[config.mk]
export PLATFORM = asap7
export DESIGN_NAME = oam_dma_arbiter_flat
export DESIGN_NICKNAME = d
export VERILOG_FILES = /design/src/rtl/oam_dma_arbiter_pkg.sv /design/src/rtl/oam_dma_arbiter_if.sv /design/src/rtl/oam_dma_arbiter.sv /design/src/flat_wrapper.sv
export SDC_FILE = /design/constraint.sdc
export NUM_CORES = 1
export LEC_CHECK = 0
export BUFFER_PORTS_ARGS = -buffer_cell BUFx4_ASAP7_75t_R
export CORE_UTILIZATION = 47
export CORNER = WC
export DETAILED_ROUTE_END_ITERATION = 8
export PLACE_DENSITY_LB_ADDON = 0.08
export SLEW_MARGIN = 20
export SYNTH_ARGS = -nofsm -noshare
export SYNTH_HDL_FRONTEND = slang
export SYNTH_SLANG_ARGS = --single-unit
[constraint.sdc]
# times in ps, capacitances in fF
create_clock -name clk_in -period 920 [get_ports clk_in]
set_input_delay 92 -clock clk_in [delete_from_list [all_inputs] [get_ports clk_in]]
set_output_delay 92 -clock clk_in [all_outputs]
set_load 1 [all_outputs]
[src/rtl/oam_dma_arbiter_pkg.sv]
`default_nettype none
// ============================================================================
// Module   : gb_pkg
// Brief    : Shared types and address map for the OAM DMA bus arbiter.
// Revision : 1.0 - initial release
// ============================================================================
package gb_pkg;

    typedef enum logic [1:0] {
        IDLE   = 2'd0,
        START  = 2'd1,
        ACTIVE = 2'd2
    } dma_state_t;

    localparam logic [15:0] OAM_BASE     = 16'hFE00;
    localparam int          OAM_BYTES    = 160;
    localparam logic [15:0] DMA_REG_ADDR = 16'hFF46;
    localparam logic [15:0] HIGH_PAGE    = 16'hFF00;

    // Sources in E0-FF fold back onto C0-DF (echo RAM mirror of WRAM).
    function automatic logic [7:0] echo_alias(input logic [7:0] src);
        return (src >= 8'hE0) ? (src - 8'h20) : src;
    endfunction

endpackage
`default_nettype wire

[src/rtl/oam_dma_arbiter_if.sv]
`default_nettype none
// ============================================================================
// Module   : oam_dma_arbiter_if
// Brief    : CPU-side and mem_map-side bus bundle owned by the DMA arbiter.
// Revision : 1.0 - initial release
// ============================================================================
interface oam_dma_arbiter_if;

    logic [15:0] cpu_addr_in;
    logic [7:0]  cpu_data_in;
    logic        cpu_write_in;
    logic [7:0]  cpu_data_out;
    logic [15:0] mem_addr_out;
    logic [7:0]  mem_data_out;
    logic        mem_write_out;
    logic [7:0]  mem_data_in;
    logic        dma_active_out;

    modport slave (
        input  cpu_addr_in, cpu_data_in, cpu_write_in, mem_data_in,
        output cpu_data_out, mem_addr_out, mem_data_out, mem_write_out, dma_active_out
    );

    modport master (
        output cpu_addr_in, cpu_data_in, cpu_write_in, mem_data_in,
        input  cpu_data_out, mem_addr_out, mem_data_out, mem_write_out, dma_active_out
    );

endinterface
`default_nettype wire

[src/rtl/oam_dma_arbiter.sv]
`default_nettype none
// ============================================================================
// Module   : oam_dma_arbiter
// Brief    : Owns the system bus; hosts FF46 and time-slices CPU vs OAM DMA.
// Revision : 1.0 - initial release
// ============================================================================
module oam_dma_arbiter
    import gb_pkg::*;
#(
    parameter int MCYC_CLKS = 4
)(
    input  wire logic        clk_in,
    input  wire logic        rst_in,
    input  wire logic        mclk_in,
    oam_dma_arbiter_if.slave bus
);

    localparam int                SLOT_W   = $clog2(MCYC_CLKS);
    localparam logic [SLOT_W-1:0] SLOT_RD  = SLOT_W'(1);
    localparam logic [SLOT_W-1:0] SLOT_WR  = SLOT_W'(2);
    localparam logic [SLOT_W-1:0] SLOT_MAX = SLOT_W'(MCYC_CLKS - 1);
    localparam logic [7:0]        LAST_IDX = 8'(OAM_BYTES - 1);

    dma_state_t        r_state;
    logic [7:0]        r_src;
    logic [7:0]        r_idx;
    logic [7:0]        r_data;
    logic [SLOT_W-1:0] r_slot;

    logic [SLOT_W-1:0] w_slot;
    logic              w_reg_hit;
    logic              w_reg_wr;
    logic              w_high;
    logic [7:0]        w_eff_src;

    // The strobe cycle itself is slot 0; the register holds the count for the cycles after it.
    assign w_slot    = mclk_in ? '0 : r_slot;
    assign w_reg_hit = (bus.cpu_addr_in == DMA_REG_ADDR);
    assign w_reg_wr  = mclk_in & bus.cpu_write_in & w_reg_hit;
    assign w_high    = (bus.cpu_addr_in >= HIGH_PAGE);
    assign w_eff_src = echo_alias(r_src);

    assign bus.dma_active_out = (r_state == ACTIVE);

    always_ff @(posedge clk_in) begin
        if (!rst_in) begin
            r_state <= IDLE;
            r_src   <= 8'hFF;
            r_idx   <= 8'h00;
            r_data  <= 8'h00;
            r_slot  <= '0;
        end else begin
            r_slot <= (w_slot == SLOT_MAX) ? SLOT_MAX : (w_slot + SLOT_W'(1));
            if (w_reg_wr) begin
                r_src   <= bus.cpu_data_in;
                r_idx   <= 8'h00;
                r_state <= START;
            end else begin
                case (r_state)
                    IDLE: ;
                    START: begin
                        if (mclk_in) begin
                            r_state <= ACTIVE;
                        end
                    end
                    ACTIVE: begin
                        if (w_slot == SLOT_RD) begin
                            r_data <= bus.mem_data_in;
                        end
                        if (w_slot == SLOT_WR) begin
                            if (r_idx == LAST_IDX) begin
                                r_idx   <= 8'h00;
                                r_state <= IDLE;
                            end else begin
                                r_idx <= r_idx + 8'h01;
                            end
                        end
                    end
                    default: r_state <= IDLE;
                endcase
            end
        end
    end

    // FF46 is answered locally and never forwarded, in every state.
    always_comb begin
        bus.mem_addr_out  = bus.cpu_addr_in;
        bus.mem_data_out  = bus.cpu_data_in;
        bus.mem_write_out = bus.cpu_write_in & mclk_in & ~w_reg_hit;
        bus.cpu_data_out  = w_reg_hit ? r_src : bus.mem_data_in;
        if (r_state == ACTIVE) begin
            if (w_slot == SLOT_RD) begin
                bus.mem_addr_out  = {w_eff_src, r_idx};
                bus.mem_write_out = 1'b0;
                bus.cpu_data_out  = 8'hFF;
            end else if (w_slot == SLOT_WR) begin
                bus.mem_addr_out  = OAM_BASE + {8'h00, r_idx};
                bus.mem_data_out  = r_data;
                bus.mem_write_out = 1'b1;
                bus.cpu_data_out  = 8'hFF;
            end else if (!w_high) begin
                bus.mem_write_out = 1'b0;
                bus.cpu_data_out  = 8'hFF;
            end
        end
    end

endmodule
`default_nettype wire
[src/flat_wrapper.sv]
// flat-port wrapper written by rule: the top's interface ports become plain ports
module oam_dma_arbiter_flat import gb_pkg::*;
#(
    parameter int MCYC_CLKS = 4
)
  (clk_in, rst_in, mclk_in, bus_cpu_addr_in, bus_cpu_data_in, bus_cpu_write_in, bus_mem_data_in, bus_cpu_data_out, bus_mem_addr_out, bus_mem_data_out, bus_mem_write_out, bus_dma_active_out);
  oam_dma_arbiter_if bus_i ();
  input  wire logic clk_in;
  input  wire logic rst_in;
  input  wire logic mclk_in;
  input wire logic [$bits(bus_i.cpu_addr_in)-1:0] bus_cpu_addr_in;
  input wire logic [$bits(bus_i.cpu_data_in)-1:0] bus_cpu_data_in;
  input wire logic [$bits(bus_i.cpu_write_in)-1:0] bus_cpu_write_in;
  input wire logic [$bits(bus_i.mem_data_in)-1:0] bus_mem_data_in;
  output wire logic [$bits(bus_i.cpu_data_out)-1:0] bus_cpu_data_out;
  output wire logic [$bits(bus_i.mem_addr_out)-1:0] bus_mem_addr_out;
  output wire logic [$bits(bus_i.mem_data_out)-1:0] bus_mem_data_out;
  output wire logic [$bits(bus_i.mem_write_out)-1:0] bus_mem_write_out;
  output wire logic [$bits(bus_i.dma_active_out)-1:0] bus_dma_active_out;
  assign bus_i.cpu_addr_in = bus_cpu_addr_in;
  assign bus_i.cpu_data_in = bus_cpu_data_in;
  assign bus_i.cpu_write_in = bus_cpu_write_in;
  assign bus_i.mem_data_in = bus_mem_data_in;
  assign bus_cpu_data_out = bus_i.cpu_data_out;
  assign bus_mem_addr_out = bus_i.mem_addr_out;
  assign bus_mem_data_out = bus_i.mem_data_out;
  assign bus_mem_write_out = bus_i.mem_write_out;
  assign bus_dma_active_out = bus_i.dma_active_out;
  oam_dma_arbiter #(.MCYC_CLKS(MCYC_CLKS)) u_core (.clk_in(clk_in), .rst_in(rst_in), .mclk_in(mclk_in), .bus(bus_i));
endmodule
# Word-level counts from Yosys, hierarchy flattened
# Index checks and enable logic that the tools add are counted.
# Widths: inputs -> output; s select.
[word_totals]
reg_bits = 28
latch_bits = 0
ram_bits = 0
romBits = 0
inputBits = 36
out_inout_bits = 34
n_memories = 0
[op_classes]
n_addsub = 4
mul = 0
n_div = 0
magnitude_cmp = 2
eq_ne = 14
shifts = 0
mux = 24
n_bitwise = 7
reduce_logical = 6
[op_table]
columns = ["operator", "n"]
rows = [
  ["$mux 8", 10],
  ["$mux 16", 3],
  ["$eq 16x16->1 const B", 1],
  ["$ge 16x16->1 const B", 1],
  ["$add 10x9->11 const A", 1],
  ["$mux 2", 5],
  ["$add 8x1->8 const B", 1],
  ["$eq 8x8->1 const B", 1],
  ["$ge 8x8->1 const B", 1],
  ["$reduce_and 4->1", 2],
  ["$sub 8x6->8 const B", 1],
  ["$eq 2x2->1 const B", 3],
  ["$ne 2x1->1 const B", 3],
  ["$ne 3x1->1 const B", 2],
  ["$pmux 2 s3", 1],
  ["$mux 1", 5],
  ["$eq 2x1->1 const B", 2],
  ["$not 1->1", 4],
  ["$and 1x1->1", 3],
  ["$ne 3x2->1 const B", 1],
  ["$reduce_and 3->1", 1],
  ["$add 2x1->2 const B", 1],
  ["$logic_not 2->1", 1],
  ["$ne 2x2->1 const B", 1],
  ["other kinds (2)", 2],
]

# Logic depth before layout (Yosys ltp)
# Gate-level depths: netlist of the first run.
[logic_depth]
word_depth = 7
mapped_depth = 7

# Worst setup path after synthesis of the first run
# Ideal clock, no wire load.
[synth_path]
path_kind = "register to output"
from = "register u_core.r_slot[1]"
to = "output bus_mem_addr_out[8]"
t_arrival_ps = 354.3
setup_slack_ps = 473.7
stages_incl_launch_ff = 6
path_buffers = 2
cell_sequence = "DFFHQNx1 XNOR2x1 OR4x1 BUFx2 BUFx2 AO22x1"
[synth_via]
elab_chain_cells = 5
word_cells_on_any_way = 6
classes_between = "2 x eq/ne; 4 x mux"
[synth_lines]
columns = ["element", "line", "source"]
rows = [
  ["from (decl)", "oam_dma_arbiter.sv:28", "logic [SLOT_W-1:0] r_slot;"],
  ["from (signal assigned)", "oam_dma_arbiter.sv:53", "r_slot <= (w_slot == SLOT_MAX) ? SLOT_MAX : (w_slot + SLOT_W'(1));"],
  ["$mux 2 (*)", "oam_dma_arbiter.sv:37", "assign w_slot = mclk_in ? '0 : r_slot;"],
  ["$eq 2x2->1", "oam_dma_arbiter.sv:96", "end else if (w_slot == SLOT_WR) begin"],
  ["$mux 16", "oam_dma_arbiter.sv:96", ""],
  ["$mux 16 (*)", "oam_dma_arbiter.sv:92", "if (w_slot == SLOT_RD) begin"],
  ["$mux 16 (*)", "oam_dma_arbiter.sv:91", "if (r_state == ACTIVE) begin"],
  ["to (decl)", "flat_wrapper.sv:16", "output wire logic [$bits(bus_i.mem_addr_out)-1:0] bus_mem_addr_out;"],
]
# Every way passes the cells marked *; elsewhere a longest branch is shown, timed or not.

# Final worst setup path of the first run
[layout_path]
from = "register u_core.r_slot[0]"
to = "output bus_mem_data_out[1]"
[layout_via]
elab_chain_cells = 5
word_cells_on_any_way = 6
classes_between = "2 x eq/ne; 4 x mux"
[layout_lines]
columns = ["element", "line", "source"]
rows = [
  ["$mux 2 (*)", "oam_dma_arbiter.sv:37", ""],
  ["$eq 2x2->1", "oam_dma_arbiter.sv:96", ""],
  ["$mux 8", "oam_dma_arbiter.sv:96", ""],
  ["$mux 8 (*)", "oam_dma_arbiter.sv:92", ""],
  ["$mux 8 (*)", "oam_dma_arbiter.sv:91", ""],
  ["to (decl)", "flat_wrapper.sv:17", "output wire logic [$bits(bus_i.mem_data_out)-1:0] bus_mem_data_out;"],
]
# Marks and branches as above.

==> results.cfg, run 1 <==
[clocking]
cts_buffers = 3
htree_num_levels = 1
cts_tree = done
cts_resized = 0
clkSlewWorstSetupHoldPaths_ps = 77
clock-sinks = 28
post_cts.repair.setup_buffers = 0
cts_root_buf = BUFx2
clkLatencyLatePin_ps = 79
clockBufferDepth = 2
hold_buffers = 0

[timing]
hold_viol = 0
setup_tns_ps = 0
rsz0062_at_grt = no
fmax_mhz = 1480
fin_skew_ps = 9.49
fin_hold_ws_ps = 63.4
period_share_pct = 73.4
period_needed_ps = 675
drv_slew = 0
slew_headroom_pct = 29.8
setup_viol = 0
worstMarginPinSlew_ps = 225

[pwr]
ir_drop_v = 0.000550
cellPowerDensity_nw_per_um2 = 1420
p_leak_nw = 464
power.total_uw = 53.8

[routing]
ant_nets = 0
firstDrtPassIters = 2
drt_iter0_drc = 86
drcViolationCount = 0
m4_length_um = 65
wl_per_cell_um = 1.93
viasPerCell = 6.94
vias = 2525
wl_m2_um = 292
routed_wl_um = 702
wl_m3_um = 313

[finish]
insertedDiodeCount = 0
syn_to_final_growth_pct = 21.7
drive_above_1_share_pct = 46.4
postLayoutCoreUtil_pct = 59.7
nFillCells = 363
fin_cells = 364
nets = 343

[critical_path]
worst_setup_path_start_kind = flop
endpoint_kind = output pin
r2r_end = u_core.r_idx[7]
cp_max_fo = 17
crit_required_ps = 828
ff2ff_path_depth = 4
crit_type = reg2out
cp.arrival_ps = 583
reg2reg_from = u_core.r_slot[0]
r2r_slack_ps = 496
critPathLaunch = u_core.r_slot[0]
crit_path_end = bus_mem_data_out[1]

[logic_synthesis]
synth-seq-cells = 28
synth_compound_area_share_pct = 29.7
synth_comb_area_leader = simple AND/OR/NAND/NOR gates
synth_nets = 297
syn_area_per_cell_sq_um = 0.119
netlist_area_sq_um = 31.1
ys_types = 33
ys_seq_area_share_pct = 26.2
yosysWarnings = 1
synth-simple-area-share_pct = 30.5
yosys.area_share.xor_xnor_pct = 1.08
synth-adder-area-share_pct = 0
netlist_instances = 261

[place]
portBuffers = 69
gp_congestion = 0.546
dpl.hpwl_um = 555
dp_cells = 360

[die]
start_util_pct = 49.1
die_w_um = 10.1
die_area_sq_um = 103
rows = 29
ios = 70
die_y_um = 10.1
core-area_sq_um = 63.4

[global_route]
overflow = 0
grt_pass1_vias = 2320
grt_start_max_net_pins = 28
grt_usage_pct = 8.46
grt_pass1_wl_mm = 1.11

[hold_path]
min_path_type = in2reg

[job]
drv_cap = 0

[run_status]
status = complete, no violations
## power breakdown
group	total [mW]	internal (mW)	leakage [nW]	switching [mW]
sequential	0.0286	0.0283	77.5	0.000248
clock	0.0128	0.00419	4.71	0.00862
combinational	0.0123	0.00745	382	0.00450
## metrics by stage
stage	cell area, sq um	worst slack [ps]
floorplan	31.1	474
CTS	37.9	245
global placement	37.6	356
finish	37.9	245
detailed placement	37.6	349
global route	37.9	217
## kinds of logic after synthesis
logic type	after synthesis
AO/OA/AOI/OAI	71
buffers and inverters	63
AND/OR/NAND/NOR	97
flip-flops	28
XOR/XNOR	2
## worst max-delay path, stage by stage, from the launching register on
cell and delay (ps):
DFFHQNx1 123, INVx1 44, OR5x1 118, BUFx2 108
NOR2x1 32, AO21x1 37, BUFx4 40
## Yosys cell counts (all sizes together)
library cell,n,area (sq um)
INV,33,1.44
BUF,30,2.45
DFFHQN,28,8.16
NAND2,22,1.92
AND4,17,1.82
AO21,16,1.40
NOR2,14,1.22
OR2,14,1.22
OA211,13,1.52
OA21,10,1.02
OR5,10,1.28
OAI21,9,1.05
AO211,8,1.87
AOI22,7,1.02
OR3,6,0.525
OR4,6,0.656
AND3,4,0.350
AOI211,3,0.525
AND5,2,0.233
XNOR2,2,0.335
AND2,1,0.0875
AO22,1,0.131
AO31,1,0.233
AOI21,1,0.117
NOR3,1,0.160
OA31,1,0.219
OA33,1,0.146
## routing by layer
layer	vias to the layer above	global-route usage [%]	share of wire [%]
M1	1009	-	-
M2	1338	20.9	42
M3	139	15.0	45
M4	39	2.43	9.3
M5	0	3.04	4.4
M6	0	0	0
M7	-	0	0
## sequential cells by signal, indices dropped and copies added (netlist names)
signal          count
u_core.r_data       8
u_core.r_idx        8
u_core.r_src        8
u_core.r_slot       2
u_core.r_state      2
## layout make-up
class                           count  area [sq um]  area share, %
Inverter                           33          1.44           3.81
Clock buffer                        4         0.335          0.885
Timing Repair Buffer               71          7.19           19.0
Tap cell                           58          1.69           4.46
Sequential cell                    28          8.16           21.5
Multi-Input combinational cell    170          19.1           50.3
## placed cells by master (no fill, tap or decap), drive strengths merged
| master | n |
|---|---|
| AND2 | 1 |
| AND3 | 4 |
| AND4 | 17 |
| AND5 | 2 |
| AO21 | 16 |
| AO211 | 8 |
| AO22 | 1 |
| AO31 | 1 |
| AOI21 | 1 |
| AOI211 | 3 |
| AOI22 | 7 |
| BUF | 75 |
| DFFHQN | 28 |
| INV | 33 |
| NAND2 | 22 |
| NOR2 | 14 |
| NOR3 | 1 |
| OA21 | 10 |
| OA211 | 13 |
| OA31 | 1 |
| OA33 | 1 |
| OAI21 | 9 |
| OR2 | 14 |
| OR3 | 6 |
| OR4 | 6 |
| OR5 | 10 |
| XNOR2 | 2 |
## how the worst min path moves through the flow
stage                       start                to  slack (ps)  cells after the start
6_report       bus_mem_data_in[0]  u_core.r_data[0]          63                      2
5_1_grt        bus_mem_data_in[4]  u_core.r_data[4]          57                      2
4_1_cts        bus_mem_data_in[0]  u_core.r_data[0]          62                      2
3_5_place_dp      u_core.r_src[0]   u_core.r_src[0]         109                      2
3_3_place_gp     u_core.r_slot[1]  u_core.r_slot[0]         107                      1
2_1_floorplan    u_core.r_slot[1]  u_core.r_slot[0]         101                      1
No activity file was read; power rests on OpenSTA's default activity.
==> run 2: changes to the inputs <==
- clock period: 920 -> 620 ps (I/O delays scaled with it)
==> run 2 against run 1 <==
Via count up 1.1%. Largest cell class unchanged. Clock skew down 1.7 ps. Non-clock buffer count up 1. Highest routed layer unchanged. Global-route usage down 0.41 points. Clock-buffer cell count stayed put. Sequential power grew 48%. Die area stayed put. Largest power group unchanged.
==> results.cfg, run 2 (synthesis gave the netlist of run 1 again) <==
[run_status]
status = complete, no violations

[global_route]
overflow = 0
grt_pass1_vias = 2334
grt_pass1_wl_mm = 1.06
grt_usage_pct = 8.06
grt_start_max_net_pins = 28

[routing]
drt_iter0_drc = 52
viasPerCell = 6.99
routed_wl_um = 681
ant_nets = 0
drcViolationCount = 0
vias = 2552
firstDrtPassIters = 3
wl_per_cell_um = 1.87

[clocking]
clkLatencyLatePin_ps = 78
clock-sinks = 28
clockBufferDepth = 2
cts_buffers = 3
post_cts.repair.setup_buffers = 0
cts_tree = done
cts_resized = 0
clkSlewWorstSetupHoldPaths_ps = 76
cts_root_buf = BUFx2
htree_num_levels = 1
hold_buffers = 0

[critical_path]
crit_path_end = bus_mem_addr_out[7]
endpoint_kind = output pin
cp_max_fo = 24
ff2ff_path_depth = 5
r2r_slack_ps = 206
crit_required_ps = 558
reg2reg_from = u_core.r_slot[0]
critPathLaunch = u_core.r_slot[1]
worst_setup_path_start_kind = flop
r2r_end = u_core.r_idx[7]
crit_type = reg2out
cp.arrival_ps = 505

[timing]
fmax_mhz = 1760
worstMarginPinSlew_ps = 204
slew_headroom_pct = 36.2
fin_skew_ps = 7.83
hold_viol = 0
rsz0062_at_grt = no
period_needed_ps = 567
layout_setup_ws_ps = 52.6
period_share_pct = 91.5
setup_viol = 0
setup_tns_ps = 0
drv_slew = 0

[finish]
final_common_cell = BUFx4
reg_top3 = u_core.r_data: 8 flops, u_core.r_idx: 8 flops, u_core.r_src: 8 flops
drive_above_1_share_pct = 46.6
insertedDiodeCount = 0
final_cell_mix = BUFx4 (69), INVx1 (33), DFFHQNx1 (28)
nFillCells = 389
syn_to_final_growth_pct = 22.0
nets = 344

[place]
gp_congestion = 0.547
portBuffers = 69
dpl.hpwl_um = 543
pre_cts_ws_ps = 158

[pwr]
cellPowerDensity_nw_per_um2 = 2090
p_leak_nw = 466
ir_drop_v = 0.000695

[hold_path]
min_path_type = in2reg

[die]
ios = 70
start_util_pct = 49.1
rows = 29
die_area_sq_um = 103
core-area_sq_um = 63.4
die_y_um = 10.1
die_w_um = 10.1

[job]
drv_cap = 0
[run 2: cell types whose count changed in the layout (fill, tap and decap cells not counted), sizes merged]
cell	previous run	this run
BUF	75	76
[run 2: final cells by class]
class / count / area [sq um] / share of cell area (%)
well taps: 58 / 1.69 / 4.45
repair buffers: 72 / 7.28 / 19.2
clock buffers: 4 / 0.335 / 0.883
multi-input cells: 170 / 19.1 / 50.2
inverters: 33 / 1.44 / 3.80
flip-flops and latches: 28 / 8.16 / 21.5
[run 2: report_power, final]
part / total, mW / leakage [nW] / internal (mW) / switching (mW)
logic: 0.0180 / 384 / 0.0111 / 0.00657
registers: 0.0424 / 77.5 / 0.0420 / 0.000369
clock network: 0.0190 / 4.71 / 0.00622 / 0.0128
total: 0.0795 / 466 / 0.0593 / 0.0198
[run 2: how the worst min path moves through the flow]
stage | startpoint | to | slack, ps | cells past startpoint
finish | bus_mem_data_in[0] | u_core.r_data[0] | 34 | 2
global route | bus_mem_data_in[4] | u_core.r_data[4] | 27 | 2
CTS | bus_mem_data_in[4] | u_core.r_data[4] | 32 | 2
detailed placement | u_core.r_src[0] | u_core.r_src[0] | 109 | 2
global placement | u_core.r_src[0] | u_core.r_src[0] | 108 | 2
floorplan | u_core.r_slot[1] | u_core.r_slot[0] | 101 | 1
[run 2: per-layer routing]
metal | up-vias | global-route usage, % | routed length, um
M7 | - | 0 | 0
M4 | 45 | 2.23 | 67
M5 | 0 | 4.06 | 46
M1 | 1010 | - | -
M2 | 1339 | 19.4 | 276
M6 | 0 | 0 | 0
M3 | 158 | 13.9 | 291
[run 2: worst max-delay path: stages, from the launching register on]
cell and delay, ps:
DFFHQNx1 129, XNOR2x1 46, OR4x1 71, BUFx3 68
NAND2x1 38, OAI21x1 21, BUFx4 45
[run 2: through the flow]
step	hold slack, ps	total power [mW]	std cells	util, %	area (sq um)
after floorplan	101	0.0519	261	-	31.1
after global placement	108	0.0623	361	59.4	37.6
after detailed placement	109	0.0623	361	59.4	37.6
after CTS	32.1	0.0798	365	59.9	38.0
after global routing	26.9	0.0816	365	59.9	38.0
final	33.5	0.0795	365	59.9	38.0
==> run 3: changes to the inputs <==
- BUFFER_PORTS_ARGS: -buffer_cell BUFx4_ASAP7_75t_R -> not set
- CORE_MARGIN: not set -> 2
- DONT_BUFFER_PORTS: not set -> 1
==> run 3 against run 2 <==
Critical path type unchanged. Die area increased by 43%. Worst hold slack got worse by 26 ps. Fmax decreased by 1.8%. Combinational power decreased by 51%. Register-to-register slack improved by 3 ps. Clock skew increased by 1.4 ps. First-iteration DRC count increased by 42%. Final cell count decreased by 16%.
==> results.cfg, run 3 (synthesis gave the netlist of run 1 again) <==
[global_route]
grt_start_max_net_pins = 26
overflow = 0
grt_pass1_wl_mm = 1.15
grt_pass1_vias = 2122
grt_usage_pct = 6.07

[critical_path]
endpoint_kind = output pin
cp_top_family = simple AND/OR/NAND/NOR gates
cp_max_fo = 17
crit_required_ps = 558
cp.arrival_ps = 516
crit_type = reg2out
critPathBufInv = 2
slowest_delay_ps = 138
worst_setup_path_start_kind = flop
path_cells = INVx1 -> OR5x1 -> BUFx3 -> NOR2x1 -> AO21x1
cp_slowest_cell = OR5x1

[die]
rows = 29
start_util_pct = 49.4
die_w_um = 12.1
ios = 70
core-area_sq_um = 63.0
die_y_um = 12.1
die_area_sq_um = 147

[clocking]
clock-sinks = 28
hold_buffers = 11
cts_resized = 0
cts_root_buf = BUFx2
clockBufferDepth = 2
cts_buffers = 3
htree_num_levels = 1
clkLatencyLatePin_ps = 80
post_cts.repair.setup_buffers = 0
clkSlewWorstSetupHoldPaths_ps = 77
cts_tree = done

[routing]
viasPerCell = 7.56
firstDrtPassIters = 4
ant_nets = 0
vias = 2314
drcViolationCount = 0
drt_iter0_drc = 74
wl_per_cell_um = 2.48
routed_wl_um = 760

[job]
drv_cap = 0

[timing]
rsz0062_at_grt = no
fin_skew_ps = 9.28
period_needed_ps = 578
fin_hold_ws_ps = 7.87
drv_slew = 0
setup_viol = 0
period_share_pct = 93.2
slew_headroom_pct = 36.4
fmax_mhz = 1730
hold_viol = 0
worstMarginPinSlew_ps = 204
setup_tns_ps = 0
layout_setup_ws_ps = 42.3

[finish]
final_cell_mix = INVx1 (33), DFFHQNx1 (28), NAND2x1 (22)
syn_to_final_growth_pct = 1.73
nets = 285
drive_above_1_share_pct = 33.9
postLayoutCoreUtil_pct = 50.3
insertedDiodeCount = 0
nFillCells = 349
final_common_cell = INVx1
reg_top3 = u_core.r_data: 8 flops, u_core.r_idx: 8 flops, u_core.r_src: 8 flops

[place]
portBuffers = 0
dpl.hpwl_um = 591
gp_congestion = 0.560
pre_cts_ws_ps = 146

[pwr]
ir_drop_v = 0.000744
p_leak_nw = 358
cellPowerDensity_nw_per_um2 = 2220
power.total_uw = 70.4

[hold_path]
min_path_type = in2reg

[run_status]
status = complete, no violations
run 3: stage by stage:
step,cell area [sq um],cells
2_1_floorplan,31.1,261
3_3_place_gp,30.5,291
3_5_place_dp,30.5,291
4_1_cts,31.7,306
5_1_grt,31.7,306
6_report,31.7,306
run 3: worst reg2reg max path: cells and delay by family, from the launching register on:
family / cells / stage delay (ps)
simple gates: 1 / 138
flops: 1 / 120
compound gates: 2 / 101
buf+inv: 1 / 37
run 3: routing by layer:
| metal | part of all wire (%) | routed length [um] | track usage, % | up-vias |
|---|---|---|---|---|
| M1 | - | - | - | 892 |
| M2 | 40 | 304 | 13.6 | 1244 |
| M3 | 41 | 313 | 10.4 | 133 |
| M4 | 11 | 87 | 3.15 | 45 |
| M5 | 7.2 | 55 | 2.69 | 0 |
| M6 | 0 | 0 | 0 | 0 |
| M7 | 0 | 0 | 0 | - |
run 3: cell type report:
| class | count | area, sq um | area share, % |
|---|---|---|---|
| sequential | 28 | 8.16 | 25.8 |
| multi-input combinational | 170 | 19.1 | 60.2 |
| tap | 58 | 1.69 | 5.34 |
| inverter | 33 | 1.44 | 4.56 |
| timing repair buffer | 13 | 0.962 | 3.04 |
| clock buffer | 4 | 0.335 | 1.06 |
run 3: power breakdown:
part           internal [mW]  switching [mW]  total, mW  leakage (nW)
clock network        0.00622          0.0129     0.0191          4.71
registers             0.0420        0.000347     0.0424          77.5
logic                0.00425         0.00433    0.00886           276
total                 0.0524          0.0176     0.0704           358
run 3: path summary, 6_finish.rpt:
| check | start | cells after the start | to | slack, ps |
|---|---|---|---|---|
| max | u_core.r_slot[0] | 5 | bus_mem_data_out[4] | 42 |
| max reg2reg | u_core.r_slot[0] | 4 | u_core.r_idx[7] | 209 |
| min | rst_in | 2 | u_core.r_slot[0] | 8 |
| min reg2reg | u_core.r_slot[1] | 1 | u_core.r_slot[0] | 97 |
